--- src/rtl/input_pkg.sv ---
// rtl/input_pkg.sv - shared widths, holding-FSM encoding and timing defaults for input_logic
package input_pkg;

  localparam int ENTRY_W   = 16;
  localparam int NIBBLE_W  = 4;
  localparam int MAX_COUNT = 4;
  localparam int COUNT_W   = 3;

  localparam int DEFAULT_DEBOUNCE_CYCLES = 500000;
  localparam int DEFAULT_REPEAT_DELAY    = 25000000;
  localparam int DEFAULT_REPEAT_RATE     = 10000000;

  typedef enum logic {
    EMPTY = 1'b0,
    FULL  = 1'b1
  } hold_state_t;

  // Append a nibble on the right; the oldest nibble falls off the left.
  function automatic logic [ENTRY_W-1:0] shift_in(input logic [ENTRY_W-1:0]  word,
                                                  input logic [NIBBLE_W-1:0] nib);
    return {word[ENTRY_W-NIBBLE_W-1:0], nib};
  endfunction

endpackage

--- src/rtl/button_debounce.sv ---
// rtl/button_debounce.sv - 2-FF synchronizer, stability counter and press pulse for one button
module button_debounce
  import input_pkg::*;
#(
  parameter int DEBOUNCE_CYCLES = DEFAULT_DEBOUNCE_CYCLES
) (
  input  logic MCLK,
  input  logic RESET,
  input  logic btn,
  output logic level,
  output logic press
);

  localparam int CNT_W = $clog2(DEBOUNCE_CYCLES + 1);
  localparam logic [CNT_W-1:0] LAST = CNT_W'(DEBOUNCE_CYCLES - 1);

  logic             sync1;
  logic             sync2;
  logic [CNT_W-1:0] cnt;

  // Synchronize, then accept a new level only after it has differed for DEBOUNCE_CYCLES samples.
  always_ff @(posedge MCLK) begin
    if (RESET) begin
      sync1 <= 1'b0;
      sync2 <= 1'b0;
      cnt   <= '0;
      level <= 1'b0;
      press <= 1'b0;
    end else begin
      sync1 <= btn;
      sync2 <= sync1;
      press <= 1'b0;
      if (sync2 != level) begin
        if (cnt == LAST) begin
          level <= sync2;
          cnt   <= '0;
          press <= sync2;
        end else begin
          cnt <= cnt + 1'b1;
        end
      end else begin
        cnt <= '0;
      end
    end
  end

endmodule

--- src/rtl/input_logic.sv ---
// rtl/input_logic.sv - switch/button hex entry with CPU handshake; INPUT_AUTOREPEAT_EN adds SHIFT auto-repeat
module input_logic
  import input_pkg::*;
#(
  parameter int DEBOUNCE_CYCLES = DEFAULT_DEBOUNCE_CYCLES,
  parameter int REPEAT_DELAY    = DEFAULT_REPEAT_DELAY,
  parameter int REPEAT_RATE     = DEFAULT_REPEAT_RATE
) (
  input  logic                MCLK,
  input  logic                RESET,
  input  logic [NIBBLE_W-1:0] SW,
  input  logic                BTN_SHIFT,
  input  logic                BTN_COMMIT,
  input  logic                BTN_CLEAR,
  output logic [ENTRY_W-1:0]  input_port,
  output logic                input_valid,
  input  logic                input_ack,
  output logic [ENTRY_W-1:0]  entry,
  output logic [COUNT_W-1:0]  entry_count,
  output logic                overrun
);

  logic [NIBBLE_W-1:0] sw_meta;
  logic [NIBBLE_W-1:0] sw_sync;
  logic                shift_level;
  logic                shift_press;
  logic                commit_level;
  logic                commit_press;
  logic                clear_level;
  logic                clear_press;
  logic                shift_pulse;
  logic                commit_go;
  logic                shift_go;
  logic                commit_accept;
  logic                commit_lost;
  logic                unused_levels;
  hold_state_t         state;

  // Bring the raw switches into the MCLK domain.
  always_ff @(posedge MCLK) begin
    if (RESET) begin
      sw_meta <= '0;
      sw_sync <= '0;
    end else begin
      sw_meta <= SW;
      sw_sync <= sw_meta;
    end
  end

  button_debounce #(.DEBOUNCE_CYCLES(DEBOUNCE_CYCLES)) u_db_shift (
    .MCLK(MCLK), .RESET(RESET), .btn(BTN_SHIFT), .level(shift_level), .press(shift_press)
  );

  button_debounce #(.DEBOUNCE_CYCLES(DEBOUNCE_CYCLES)) u_db_commit (
    .MCLK(MCLK), .RESET(RESET), .btn(BTN_COMMIT), .level(commit_level), .press(commit_press)
  );

  button_debounce #(.DEBOUNCE_CYCLES(DEBOUNCE_CYCLES)) u_db_clear (
    .MCLK(MCLK), .RESET(RESET), .btn(BTN_CLEAR), .level(clear_level), .press(clear_press)
  );

`ifdef INPUT_AUTOREPEAT_EN
  localparam int REP_MAX = (REPEAT_DELAY > REPEAT_RATE) ? REPEAT_DELAY : REPEAT_RATE;
  localparam int REP_W   = $clog2(REP_MAX + 1);

  logic [REP_W-1:0] rep_cnt;
  logic             rep_first;
  logic             rep_pulse;

  // Repeat timer: first extra pulse REPEAT_DELAY after the press, then every REPEAT_RATE while held.
  always_ff @(posedge MCLK) begin
    if (RESET) begin
      rep_cnt   <= '0;
      rep_first <= 1'b1;
      rep_pulse <= 1'b0;
    end else begin
      rep_pulse <= 1'b0;
      if (shift_press) begin
        rep_cnt   <= REP_W'(1);
        rep_first <= 1'b1;
      end else if (shift_level) begin
        if (rep_cnt == (rep_first ? REP_W'(REPEAT_DELAY - 1) : REP_W'(REPEAT_RATE - 1))) begin
          rep_pulse <= 1'b1;
          rep_cnt   <= REP_W'(1);
          rep_first <= 1'b0;
        end else begin
          rep_cnt <= rep_cnt + 1'b1;
        end
      end else begin
        rep_cnt   <= '0;
        rep_first <= 1'b1;
      end
    end
  end

  assign shift_pulse   = shift_press | rep_pulse;
  assign unused_levels = commit_level ^ clear_level;
`else
  assign shift_pulse   = shift_press;
  assign unused_levels = shift_level ^ commit_level ^ clear_level ^ (REPEAT_DELAY == REPEAT_RATE);
`endif

  // Resolve coincident pulses: CLEAR beats COMMIT beats SHIFT.
  always_comb begin
    commit_go     = commit_press & ~clear_press;
    shift_go      = shift_pulse & ~clear_press & ~commit_press;
    commit_accept = commit_go && (entry_count != '0) && ((state == EMPTY) || input_ack);
    commit_lost   = commit_go && (entry_count != '0) && (state == FULL) && !input_ack;
  end

  assign input_valid = (state == FULL);

  // Entry datapath and the EMPTY/FULL holding FSM.
  always_ff @(posedge MCLK) begin
    if (RESET) begin
      state       <= EMPTY;
      input_port  <= '0;
      entry       <= '0;
      entry_count <= '0;
      overrun     <= 1'b0;
    end else begin
      if (clear_press) begin
        entry       <= '0;
        entry_count <= '0;
        overrun     <= 1'b0;
      end else if (commit_accept) begin
        input_port  <= entry;
        entry       <= '0;
        entry_count <= '0;
      end else if (commit_lost) begin
        overrun <= 1'b1;
      end else if (shift_go) begin
        entry <= shift_in(entry, sw_sync);
        if (entry_count != COUNT_W'(MAX_COUNT)) begin
          entry_count <= entry_count + 1'b1;
        end
      end

      case (state)
        EMPTY:   if (commit_accept) state <= FULL;
        FULL:    if (input_ack && !commit_accept) state <= EMPTY;
        default: state <= EMPTY;
      endcase
    end
  end

endmodule

--- config.mk ---
export PLATFORM = ihp-sg13g2
export DESIGN_NAME = input_logic
export DESIGN_NICKNAME = d
export VERILOG_FILES = /design/src/rtl/input_pkg.sv /design/src/rtl/button_debounce.sv /design/src/rtl/input_logic.sv
export SDC_FILE = /design/constraint.sdc
export NUM_CORES = 1
export LEC_CHECK = 0
export ABC_AREA = 1
export ABC_CLOCK_PERIOD_IN_PS = 1700
export BUFFER_PORTS_ARGS = -buffer_cell sg13g2_buf_1
export CAP_MARGIN = 30
export CORE_UTILIZATION = 41
export DETAILED_ROUTE_END_ITERATION = 6
export HOLD_SLACK_MARGIN = 0.03
export PLACE_DENSITY_LB_ADDON = 0.25
export SLEW_MARGIN = 40
export SYNTH_ARGS = -nofsm -noshare
export SYNTH_HDL_FRONTEND = slang
export SYNTH_SLANG_ARGS = --single-unit
--- constraint.sdc ---
create_clock -name MCLK -period 1.7 [get_ports MCLK]
set_clock_uncertainty 0.2 [all_clocks]
set_input_delay 0.17 -clock MCLK [delete_from_list [all_inputs] [get_ports MCLK]]
set_output_delay 0.17 -clock MCLK [all_outputs]
set_load 0.01 [all_outputs]
==> impl_metrics.env, run 1 <==
export IMPL_vias=3939
export IMPL_taps=0
export IMPL_final_area_sq_um=12400
export IMPL_maxCapViolations=0
export IMPL_postPlaceCellArea_sq_um=10400
export IMPL_worst_endpoint_required_ns=1.75
export IMPL_grt_pass1_vias=4018
export IMPL_antenna_left=0
export IMPL_drc_errors=0
export IMPL_clock_path_buffers=3
export IMPL_clk_pin_slew_worst_paths_ns=0.02
export IMPL_ys_warn_count=1
export IMPL_critPathCaptureType="flip-flop"
export IMPL_grtUsagemetal3=0.0903
export IMPL_fin_crit_sh=0.994
export IMPL_finalSetupViolCount=0
export IMPL_routed_wl_microns=14100
export IMPL_grt_total_usage=0.0585
export IMPL_antenna_cells=0
export IMPL_synth_avg_cell_area_sq_um=16.8
export IMPL_cts_root_buf="buf_8"
export IMPL_port_buffers=46
export IMPL_r2r_setup_slack_ns=0.01
export IMPL_die_x_microns=183
export IMPL_gp_congestion=0.487
export IMPL_cts_htree_levels=5
export IMPL_grt_pass1_wl_microns=23200
export IMPL_globalRouteOverflowTotal=0
export IMPL_ys_ff_latch=114
export IMPL_path_max_fanout=4
export IMPL_status="finished, violations left"
export IMPL_leakagePower_nw=630
export IMPL_antenna_found_initial=0
export IMPL_clk_latency_ns=0.36
export IMPL_synth_area_leaders="dfrbpq_1, nor2_1, nor3_1"
export IMPL_viasPerCell=4.87
export IMPL_ys_types=23
export IMPL_start_util=0.425
export IMPL_min_path_cells=1
export IMPL_netlist_area_sq_um=9030
export IMPL_min_period_ns=1.69
export IMPL_tritoncts="done"
export IMPL_holdWs_ns=0.0601
export IMPL_power_density_nw_per_um2=618
export IMPL_row_count=38
export IMPL_synth_top_area_cell="dfrbpq_1"
export IMPL_rsz0062_at_grt="true"
export IMPL_metal4_usage=0
export IMPL_wl_per_cell_microns=17.4
export IMPL_worst_pin_slew_ns=0.239
export IMPL_gr_usage_metal2=0.150
export IMPL_yosysSeqAreaShare=0.618
export IMPL_core_sq_um=21200
export IMPL_dr_pass1_iters=4
export IMPL_fanout_violations=1
export IMPL_drive_above_1_share=0.131
export IMPL_die_area_sq_um=33600
export IMPL_cp_start_kind="flip-flop"
export IMPL_violations="max-fanout violations"
export IMPL_critical_path_class="flip-flop to flip-flop"
export IMPL_slew_headroom=0.905
export IMPL_hold_start="sw_meta[3]"
export IMPL_ios=47
export IMPL_grt_max_degree=17
export IMPL_slew_violations=0
export IMPL_synth_main_ff_cell="dfrbpq_1"
export IMPL_top_usage_layer="Metal2"
export IMPL_r2r_end="u_db_shift.cnt[18]"
export IMPL_peakVddDrop_uv=6870
export IMPL_rr_worst_depth=11
export IMPL_dp_hpwl_microns=10100
export IMPL_hp_class="flip-flop to flip-flop"
export IMPL_finalHoldViolCount=0
export IMPL_arrival_ns=1.74
export IMPL_area_growth_pct=36.8
export IMPL_cts_buffers=49
export IMPL_synth_top_cell_area_share=0.618
export IMPL_die_height_microns=183
export IMPL_syn_inst=538
export IMPL_drtIter0Drc=173
export IMPL_hold_end="sw_sync[3]"
export IMPL_cts_sinks=114
export IMPL_nNetsFinal=806
export IMPL_reg2reg_from="u_db_shift.cnt[1]"
export IMPL_fmaxAchievable_mhz=592
==> worst max-delay path, stage by stage, from the launching register on <==
cell	delay (ns)
dfrbpq_2	0.19
nand2_2	0.07
nor3_2	0.08
nand4_1	0.15
nor3_2	0.10
nand3_1	0.12
nor3_2	0.11
nand3_1	0.15
nor3_2	0.19
nand2_2	0.09
nand2b_2	0.04
nor2b_2	0.09
==> state kept, by name, indices dropped and copies added (netlist names), 3 cells and up <==
signal	cells
input_port	16
sw_meta	4
sw_sync	4
entry	16
entry_count	3
u_db_shift.cnt	19
u_db_commit.cnt	19
u_db_clear.cnt	19
==> cells in the final DEF (no fill, tap or decap), types with 14 or more instances in the layout <==
| cell type | Yosys | final |
|---|---|---|
| buf_16 | 0 | 16 |
| nor2_1 | 90 | 84 |
| dfrbpq_1 | 114 | 107 |
| o21ai_1 | 21 | 21 |
| tiehi | 1 | 114 |
| nand2_1 | 46 | 41 |
| inv_1 | 83 | 93 |
| nor3_2 | 10 | 14 |
| nor2b_1 | 16 | 16 |
| a21oi_1 | 36 | 36 |
| buf_1 | 18 | 94 |
| nor3_1 | 52 | 48 |
| buf_8 | 0 | 35 |
==> cell usage after synthesis (5+ instances only) <==
cell,instances
nand4_1,7
inv_1,83
buf_1,18
o21ai_1,21
nor3_1,52
nor3_2,10
nor2b_2,6
nand2_1,46
nor4_1,7
nor2b_1,16
nand3_1,12
nor2_1,90
nand2_2,5
dfrbpq_1,114
a21oi_1,36
==> layout make-up <==
type	instances	area, sq um
fill	1119	8880
sequential	114	5600
multi-input combinational	322	2920
clock buffer	50	1510
timing repair buffer	112	956
tie	114	827
inverter	83	459
clock inverter	14	76.2
==> cell families after synthesis <==
logic type | count (synthesis) | share of synthesized area
XOR/XNOR | 5 | 0.00804
other | 1 | 0.000804
AO/OA/AOI/OAI | 58 | 0.0585
buffers and inverters | 101 | 0.0645
AND/OR/NAND/NOR | 259 | 0.250
flip-flops | 114 | 0.618
==> what timing repair did <==
action                     4_1_cts  5_1_grt
setup buffers                    0       15
setup endpoints to repair        1       19
hold endpoints to repair        20        0
hold buffers                    11        0
pin swaps                        0       11
resized for setup                1       28
==> per-layer routing <==
metal / wire length, microns / vias up
Metal1: - / 2224
Metal2: 7920 / 1689
Metal3: 6010 / 26
Metal4: 183 / 0
Metal5: 0 / -
==> how the worst max path moves through the flow <==
stage          slack (ns)                  end                from  cells after the start
3_5_place_dp         0.03  u_db_commit.cnt[17]  u_db_commit.cnt[0]                     15
4_1_cts             0.002   u_db_shift.cnt[18]   u_db_shift.cnt[0]                     11
6_report             0.01   u_db_shift.cnt[18]   u_db_shift.cnt[1]                     11
3_3_place_gp         0.07  u_db_commit.cnt[17]  u_db_commit.cnt[0]                     15
2_1_floorplan       -0.04   u_db_clear.cnt[18]   u_db_clear.cnt[0]                     11
5_1_grt             -0.17   u_db_shift.cnt[18]   u_db_shift.cnt[1]                     11
==> stage by stage <==
step	power (mW)	setup WS [ns]	setup TNS, ns	cells	util
after floorplan	3.74	-0.0418	-0.0939	651	-
after global placement	3.76	0.0678	0	720	0.489
after detailed placement	3.76	0.0299	0	720	0.489
after CTS	7.68	0.00201	0	795	0.572
after global routing	7.85	-0.171	-1.31	809	0.582
final	7.63	0.0107	0	809	0.582
==> power breakdown <==
part	internal (mW)	total (mW)	switching, mW
sequential	3.65	3.66	0.00369
clock	2.81	3.88	1.07
combinational	0.0344	0.0947	0.0603
(Power assumes the default switching activity.)
==> inputs of run 2 (changes only) <==
--- a/config.mk
+++ b/config.mk
@@ -7,13 +7,13 @@
 export LEC_CHECK = 0
 export ABC_AREA = 1
 export ABC_CLOCK_PERIOD_IN_PS = 1700
-export BUFFER_PORTS_ARGS = -buffer_cell sg13g2_buf_1
 export CAP_MARGIN = 30
 export CORE_UTILIZATION = 41
 export DETAILED_ROUTE_END_ITERATION = 6
+export DONT_BUFFER_PORTS = 1
 export HOLD_SLACK_MARGIN = 0.03
 export PLACE_DENSITY_LB_ADDON = 0.25
-export SLEW_MARGIN = 40
+export SLEW_MARGIN = 20
 export SYNTH_ARGS = -nofsm -noshare
 export SYNTH_HDL_FRONTEND = slang
 export SYNTH_SLANG_ARGS = --single-unit
==> constraint.sdc (replaced) <==
create_clock -name MCLK -period 1.7 [get_ports MCLK]
set_clock_uncertainty 0.2 [all_clocks]
set_input_delay 0.17 -clock MCLK [delete_from_list [all_inputs] [get_ports MCLK]]
set_output_delay 0.17 -clock MCLK [all_outputs]
set_load 0.05 [all_outputs]
==> run 2 against run 1 <==
Against the previous run:
- the flow still finishes with violations (max-fanout violations)
- first-iteration DRC count fell by 21%
- global-route usage decreased by 0.067 points
- fmax up 0.60%
- power shrank 0.25%
- sequential power about the same
- count of clock-buffer cells in the layout fell by 1
==> impl_metrics.env, run 2 (synthesis gave the netlist of run 1 again) <==
export IMPL_grt_pass1_wl_microns=22500
export IMPL_seqPwrFrac=0.481
export IMPL_clk_pin_slew_worst_paths_ns=0.02
export IMPL_wl_per_cell_microns=18.1
export IMPL_fillCellCount=1150
export IMPL_antenna_cells=0
export IMPL_worst_endpoint_required_ns=1.74
export IMPL_drc_errors=0
export IMPL_cts_sinks=114
export IMPL_grt_total_usage=0.0578
export IMPL_finalSetupViolCount=0
export IMPL_taps=0
export IMPL_fin_crit_sh=0.988
export IMPL_finalHoldViolCount=0
export IMPL_leakagePower_nw=646
export IMPL_antenna_left=0
export IMPL_fmaxAchievable_mhz=595
export IMPL_hp_class="flip-flop to flip-flop"
export IMPL_die_height_microns=183
export IMPL_dr_wl_metal4_microns=158
export IMPL_port_buffers=0
export IMPL_cts_buffers=49
export IMPL_critPathCaptureType="flip-flop"
export IMPL_final_common_cell="tiehi"
export IMPL_p_total_mw=7.61
export IMPL_area_growth_pct=32.9
export IMPL_slew_headroom=0.875
export IMPL_worst_pin_slew_ns=0.313
export IMPL_dp_hpwl_microns=9940
export IMPL_wl_metal3_microns=6030
export IMPL_grt_pass1_vias=3756
export IMPL_tritoncts="done"
export IMPL_path_max_fanout=4
export IMPL_rr_worst_depth=11
export IMPL_peakVddDrop_uv=27800
export IMPL_grt_max_degree=20
export IMPL_min_period_ns=1.68
export IMPL_cts_htree_levels=5
export IMPL_wl_metal2_microns=7650
export IMPL_viasPerCell=4.93
export IMPL_maxCapViolations=0
export IMPL_core_sq_um=21200
export IMPL_rsz0062_at_grt="true"
export IMPL_p_comb_frac=0.012
export IMPL_die_area_sq_um=33600
export IMPL_start_util=0.425
export IMPL_intPower_mw=6.49
export IMPL_reg_top3="u_db_clear.cnt x19, u_db_commit.cnt x19, u_db_shift.cnt x19"
export IMPL_place_inst=677
export IMPL_min_path_cells=1
export IMPL_routed_wl_microns=13800
export IMPL_critical_path_class="flip-flop to flip-flop"
export IMPL_arrival_ns=1.72
export IMPL_ios=47
export IMPL_globalRouteOverflowTotal=0
export IMPL_row_count=38
export IMPL_power_density_nw_per_um2=635
export IMPL_drtIter0Drc=136
export IMPL_clock_path_buffers=3
export IMPL_dr_pass1_iters=4
export IMPL_gp_congestion=0.483
export IMPL_violations="max-fanout violations"
export IMPL_status="finished, violations left"
export IMPL_drive_above_1_share=0.132
export IMPL_fanout_violations=1
export IMPL_final_cell_mix="tiehi, dfrbpq_1, inv_1"
export IMPL_cp_start_kind="flip-flop"
export IMPL_cts_root_buf="buf_8"
export IMPL_slew_violations=0
export IMPL_nNetsFinal=764
export IMPL_p_sw_frac=0.148
export IMPL_final_cells=766
export IMPL_antenna_found_initial=0
export IMPL_die_x_microns=183
export IMPL_vias=3778
export IMPL_p_clk_frac=0.508
export IMPL_clk_latency_ns=0.36
export IMPL_p_sw_mw=1.12
-- run 2: cell count changes in the layout (fill, tap and decap cells not counted), moves of 2 or more --
| cell | before | now |
|---|---|---|
| nor2_1 | 84 | 87 |
| buf_1 | 94 | 54 |
| dlygate4sd3_1 | 11 | 9 |
| nor2_2 | 6 | 3 |
-- run 2: worst max-delay path: stages (launching register included) --
cell      delay, ns
dfrbpq_2       0.19
nand2_2        0.07
nor3_2         0.09
nand4_1        0.18
nor3_2         0.12
nand3_1        0.13
nor3_2         0.10
nand3_1        0.12
nor3_2         0.16
nand2_2        0.08
nand2b_2       0.04
nor2b_2        0.09
-- run 2: final timing paths --
check / start / slack [ns] / endpoint
max: u_db_clear.cnt[0] / 0.02 / u_db_clear.cnt[18]
min: u_db_commit.sync1 / 0.06 / u_db_commit.sync2
max reg2reg: u_db_clear.cnt[0] / 0.02 / u_db_clear.cnt[18]
min reg2reg: u_db_commit.sync1 / 0.06 / u_db_commit.sync2
-- run 2: layout make-up --
type                    count  area (sq um)  area share
flip-flops and latches    114          5600       0.466
multi-input cells         322          2920       0.244
clock buffers              49          1500       0.125
tie cells                 114           827      0.0689
repair buffers             70           617      0.0514
inverters                  83           457      0.0381
clock inverters            14          76.2     0.00635
-- run 2: what timing repair did --
| item | CTS | global route |
|---|---|---|
| setup buffers | 1 | 13 |
| resized for setup | 1 | 22 |
| pin swaps | 1 | 3 |
| hold endpoints to repair | 46 | 0 |
| setup endpoints to repair | 1 | 23 |
| hold buffers | 9 | 0 |
| gates cloned | 0 | 0 |
-- run 2: power by group through the flow --
| stage | Sequential (mW) | Clock, mW | Combinational, mW |
|---|---|---|---|
| after floorplan | 3.68 | 0 | 0.0565 |
| after global placement | 3.69 | 0 | 0.0637 |
| after detailed placement | 3.69 | 0 | 0.0646 |
| after CTS | 3.66 | 3.92 | 0.0812 |
| after global routing | 3.66 | 4.09 | 0.100 |
| final | 3.66 | 3.87 | 0.0876 |
-- run 2: per-stage QoR --
stage	setup TNS [ns]	cell area [sq um]	utilization	worst slack, ns	hold slack [ns]
2_1_floorplan	-0.0939	9850	-	-0.0418	0.0463
3_3_place_gp	0	10100	0.474	0.0394	0.0315
3_5_place_dp	-0.0173	10100	0.474	-0.0173	0.0309
4_1_cts	-0.0154	11800	0.556	-0.0154	0.0526
5_1_grt	-0.827	12000	0.565	-0.138	0.0401
6_report	0	12000	0.565	0.0207	0.0562
-- run 2: per-layer routing --
layer	global-route usage	vias up	part of all wire
Metal5	0	-	0
Metal4	0	0	0.011
Metal3	0.0910	39	0.44
Metal2	0.146	1580	0.55
Metal1	-	2159	-
==> inputs of run 3 (changes only) <==
==> constraint.sdc (replaced) <==
create_clock -name MCLK -period 1.7 [get_ports MCLK]
set_clock_uncertainty 0.2 [all_clocks]
set_input_delay 0.17 -clock MCLK [delete_from_list [all_inputs] [get_ports MCLK]]
set_output_delay 0.17 -clock MCLK [all_outputs]
set_load 0.01 [all_outputs]
==> run 3 against run 2 <==
Against the previous run:
- the flow still finishes with violations (max-fanout violations)
- worst hold slack got worse by 0.017 ns
- first-iteration DRC count increased by 44%
- final cell count grew 1.4%
- global-route usage increased by 0.33 points
- core utilization grew 1.3 points
- largest cell class unchanged
- largest power group unchanged
==> impl_metrics.env, run 3 (synthesis gave the netlist of run 1 again) <==
export IMPL_status="finished, violations left"
export IMPL_violations="max-fanout violations"
export IMPL_finalHoldViolCount=0
export IMPL_gp_congestion=0.482
export IMPL_postPlaceCellArea_sq_um=10000
export IMPL_drive_above_1_share=0.135
export IMPL_drc_errors=0
export IMPL_die_height_microns=183
export IMPL_p_sw_frac=0.150
export IMPL_critPathCaptureType="flip-flop"
export IMPL_final_area_sq_um=12300
export IMPL_crit_path_end="u_db_clear.cnt[18]"
export IMPL_dr_wl_metal4_microns=252
export IMPL_cts_htree_levels=5
export IMPL_reg_top3="u_db_clear.cnt x19, u_db_commit.cnt x19, u_db_shift.cnt x19"
export IMPL_grt_pass1_wl_microns=23700
export IMPL_drtIter0Drc=196
export IMPL_antenna_found_initial=0
export IMPL_taps=0
export IMPL_clock_path_buffers=3
export IMPL_final_common_cell="tiehi"
export IMPL_slew_violations=0
export IMPL_wl_metal3_microns=6340
export IMPL_rsz0062_at_grt="true"
export IMPL_slew_headroom=0.909
export IMPL_fin_crit_sh=0.998
export IMPL_ios=47
export IMPL_finalSetupViolCount=0
export IMPL_r2r_setup_slack_ns=0.003
export IMPL_intPower_mw=6.51
export IMPL_reg2reg_from="u_db_clear.cnt[0]"
export IMPL_vias=3862
export IMPL_hp_class="primary input to flip-flop"
export IMPL_rr_worst_depth=11
export IMPL_p_clk_frac=0.508
export IMPL_fanout_violations=1
export IMPL_routed_wl_microns=14700
export IMPL_core_sq_um=21200
export IMPL_worst_pin_slew_ns=0.229
export IMPL_globalRouteOverflowTotal=0
export IMPL_grt_max_degree=17
export IMPL_antenna_cells=0
export IMPL_start_util=0.425
export IMPL_p_comb_frac=0.013
export IMPL_cp_start_kind="flip-flop"
export IMPL_clk_latency_ns=0.37
export IMPL_viasPerCell=4.97
export IMPL_p_sw_mw=1.15
export IMPL_grt_pass1_vias=3898
export IMPL_arrival_ns=1.74
export IMPL_dr_pass1_iters=4
export IMPL_path_max_fanout=4
export IMPL_fmaxAchievable_mhz=589
export IMPL_critical_path_class="flip-flop to flip-flop"
export IMPL_final_cell_mix="tiehi, dfrbpq_1, inv_1"
export IMPL_area_growth_pct=35.9
export IMPL_antenna_left=0
export IMPL_cts_sinks=114
export IMPL_wl_metal2_microns=8110
export IMPL_die_x_microns=183
export IMPL_r2r_end="u_db_clear.cnt[18]"
export IMPL_leakagePower_nw=639
export IMPL_clk_pin_slew_worst_paths_ns=0.02
export IMPL_wl_per_cell_microns=18.9
export IMPL_seqPwrFrac=0.478
export IMPL_cts_root_buf="buf_8"
export IMPL_setup_worst_path_start="u_db_clear.cnt[0]"
export IMPL_worst_endpoint_required_ns=1.74
export IMPL_dp_hpwl_microns=10100
export IMPL_min_period_ns=1.70
export IMPL_cts_buffers=49
export IMPL_maxCapViolations=0
export IMPL_row_count=38
export IMPL_p_total_mw=7.65
export IMPL_nNetsFinal=775
export IMPL_die_area_sq_um=33600
export IMPL_grt_total_usage=0.0611
export IMPL_port_buffers=0
export IMPL_power_density_nw_per_um2=624
export IMPL_peakVddDrop_uv=4830
export IMPL_tritoncts="done"
## run 3: changes by cell type in the layout (fill, tap and decap cells not counted), moves of 2 or more
cell	before	now
buf_1	54	46
nand2_2	9	11
nand2_1	42	40
nor2_1	87	84
nor2_2	3	6
dlygate4sd3_1	9	29
## run 3: worst min-delay path by stage
stage                            start                  to  slack (ns)  depth (start not counted)
floorplan           u_db_commit.cnt[0]  u_db_commit.cnt[0]        0.05                          1
global placement                 RESET    u_db_shift.sync1        0.03                          1
detailed placement               RESET          sw_meta[2]        0.03                          1
CTS                              RESET   u_db_commit.sync2        0.03                          2
global route                     RESET   u_db_commit.press        0.04                          2
finish                           RESET   u_db_commit.press        0.04                          2
## run 3: stage by stage
step	util	worst slack [ns]	cells	hold WS [ns]	TNS, ns
2_1_floorplan	-	-0.0418	651	0.0463	-0.0939
6_report	0.578	0.00280	777	0.0389	0
4_1_cts	0.569	-0.00460	763	0.0301	-0.00460
5_1_grt	0.578	-0.150	777	0.0414	-1.48
3_5_place_dp	0.472	-0.0313	671	0.0321	-0.0591
3_3_place_gp	0.472	0.0504	671	0.0323	0
## run 3: repair_timing
item	CTS	global route
gates resized for setup	4	24
endpoints found under the hold margin	48	3
hold buffers	28	1
pin swaps	2	9
setup buffers	1	14
endpoints found under the setup margin	4	32
## run 3: per-layer routing
metal	vias to the layer above	share of wire	global-route usage
Metal1	2169	-	-
Metal2	1651	0.55	0.156
Metal3	42	0.43	0.0951
Metal4	0	0.017	0.000267
Metal5	-	0	0
## run 3: layout make-up
| class | count | area (sq um) |
|---|---|---|
| Timing Repair Buffer | 81 | 876 |
| Sequential cell | 114 | 5600 |
| Multi-Input combinational cell | 322 | 2930 |
| Inverter | 83 | 459 |
| Fill cell | 1125 | 8970 |
| Clock inverter | 14 | 76.2 |
| Tie cell | 114 | 827 |
| Clock buffer | 49 | 1500 |
## run 3: power by group through the flow
stage               Sequential (mW)  Clock, mW  Combinational [mW]
finish                         3.66       3.89               0.103
global route                   3.66       4.11               0.117
CTS                            3.66       3.94              0.0942
detailed placement             3.69          0              0.0641
global placement               3.69          0              0.0634
floorplan                      3.68          0              0.0565
## run 3: critical path, cell delays in order, from the launching register on
cell      delay [ns]
dfrbpq_2        0.19
nand2_2         0.07
nor3_2          0.10
nand4_1         0.16
nor3_2          0.11
nand3_1         0.13
nor3_2          0.10
nand3_1         0.13
nor3_2          0.17
nand2_2         0.09
nand2b_2        0.04
nor2b_2         0.09
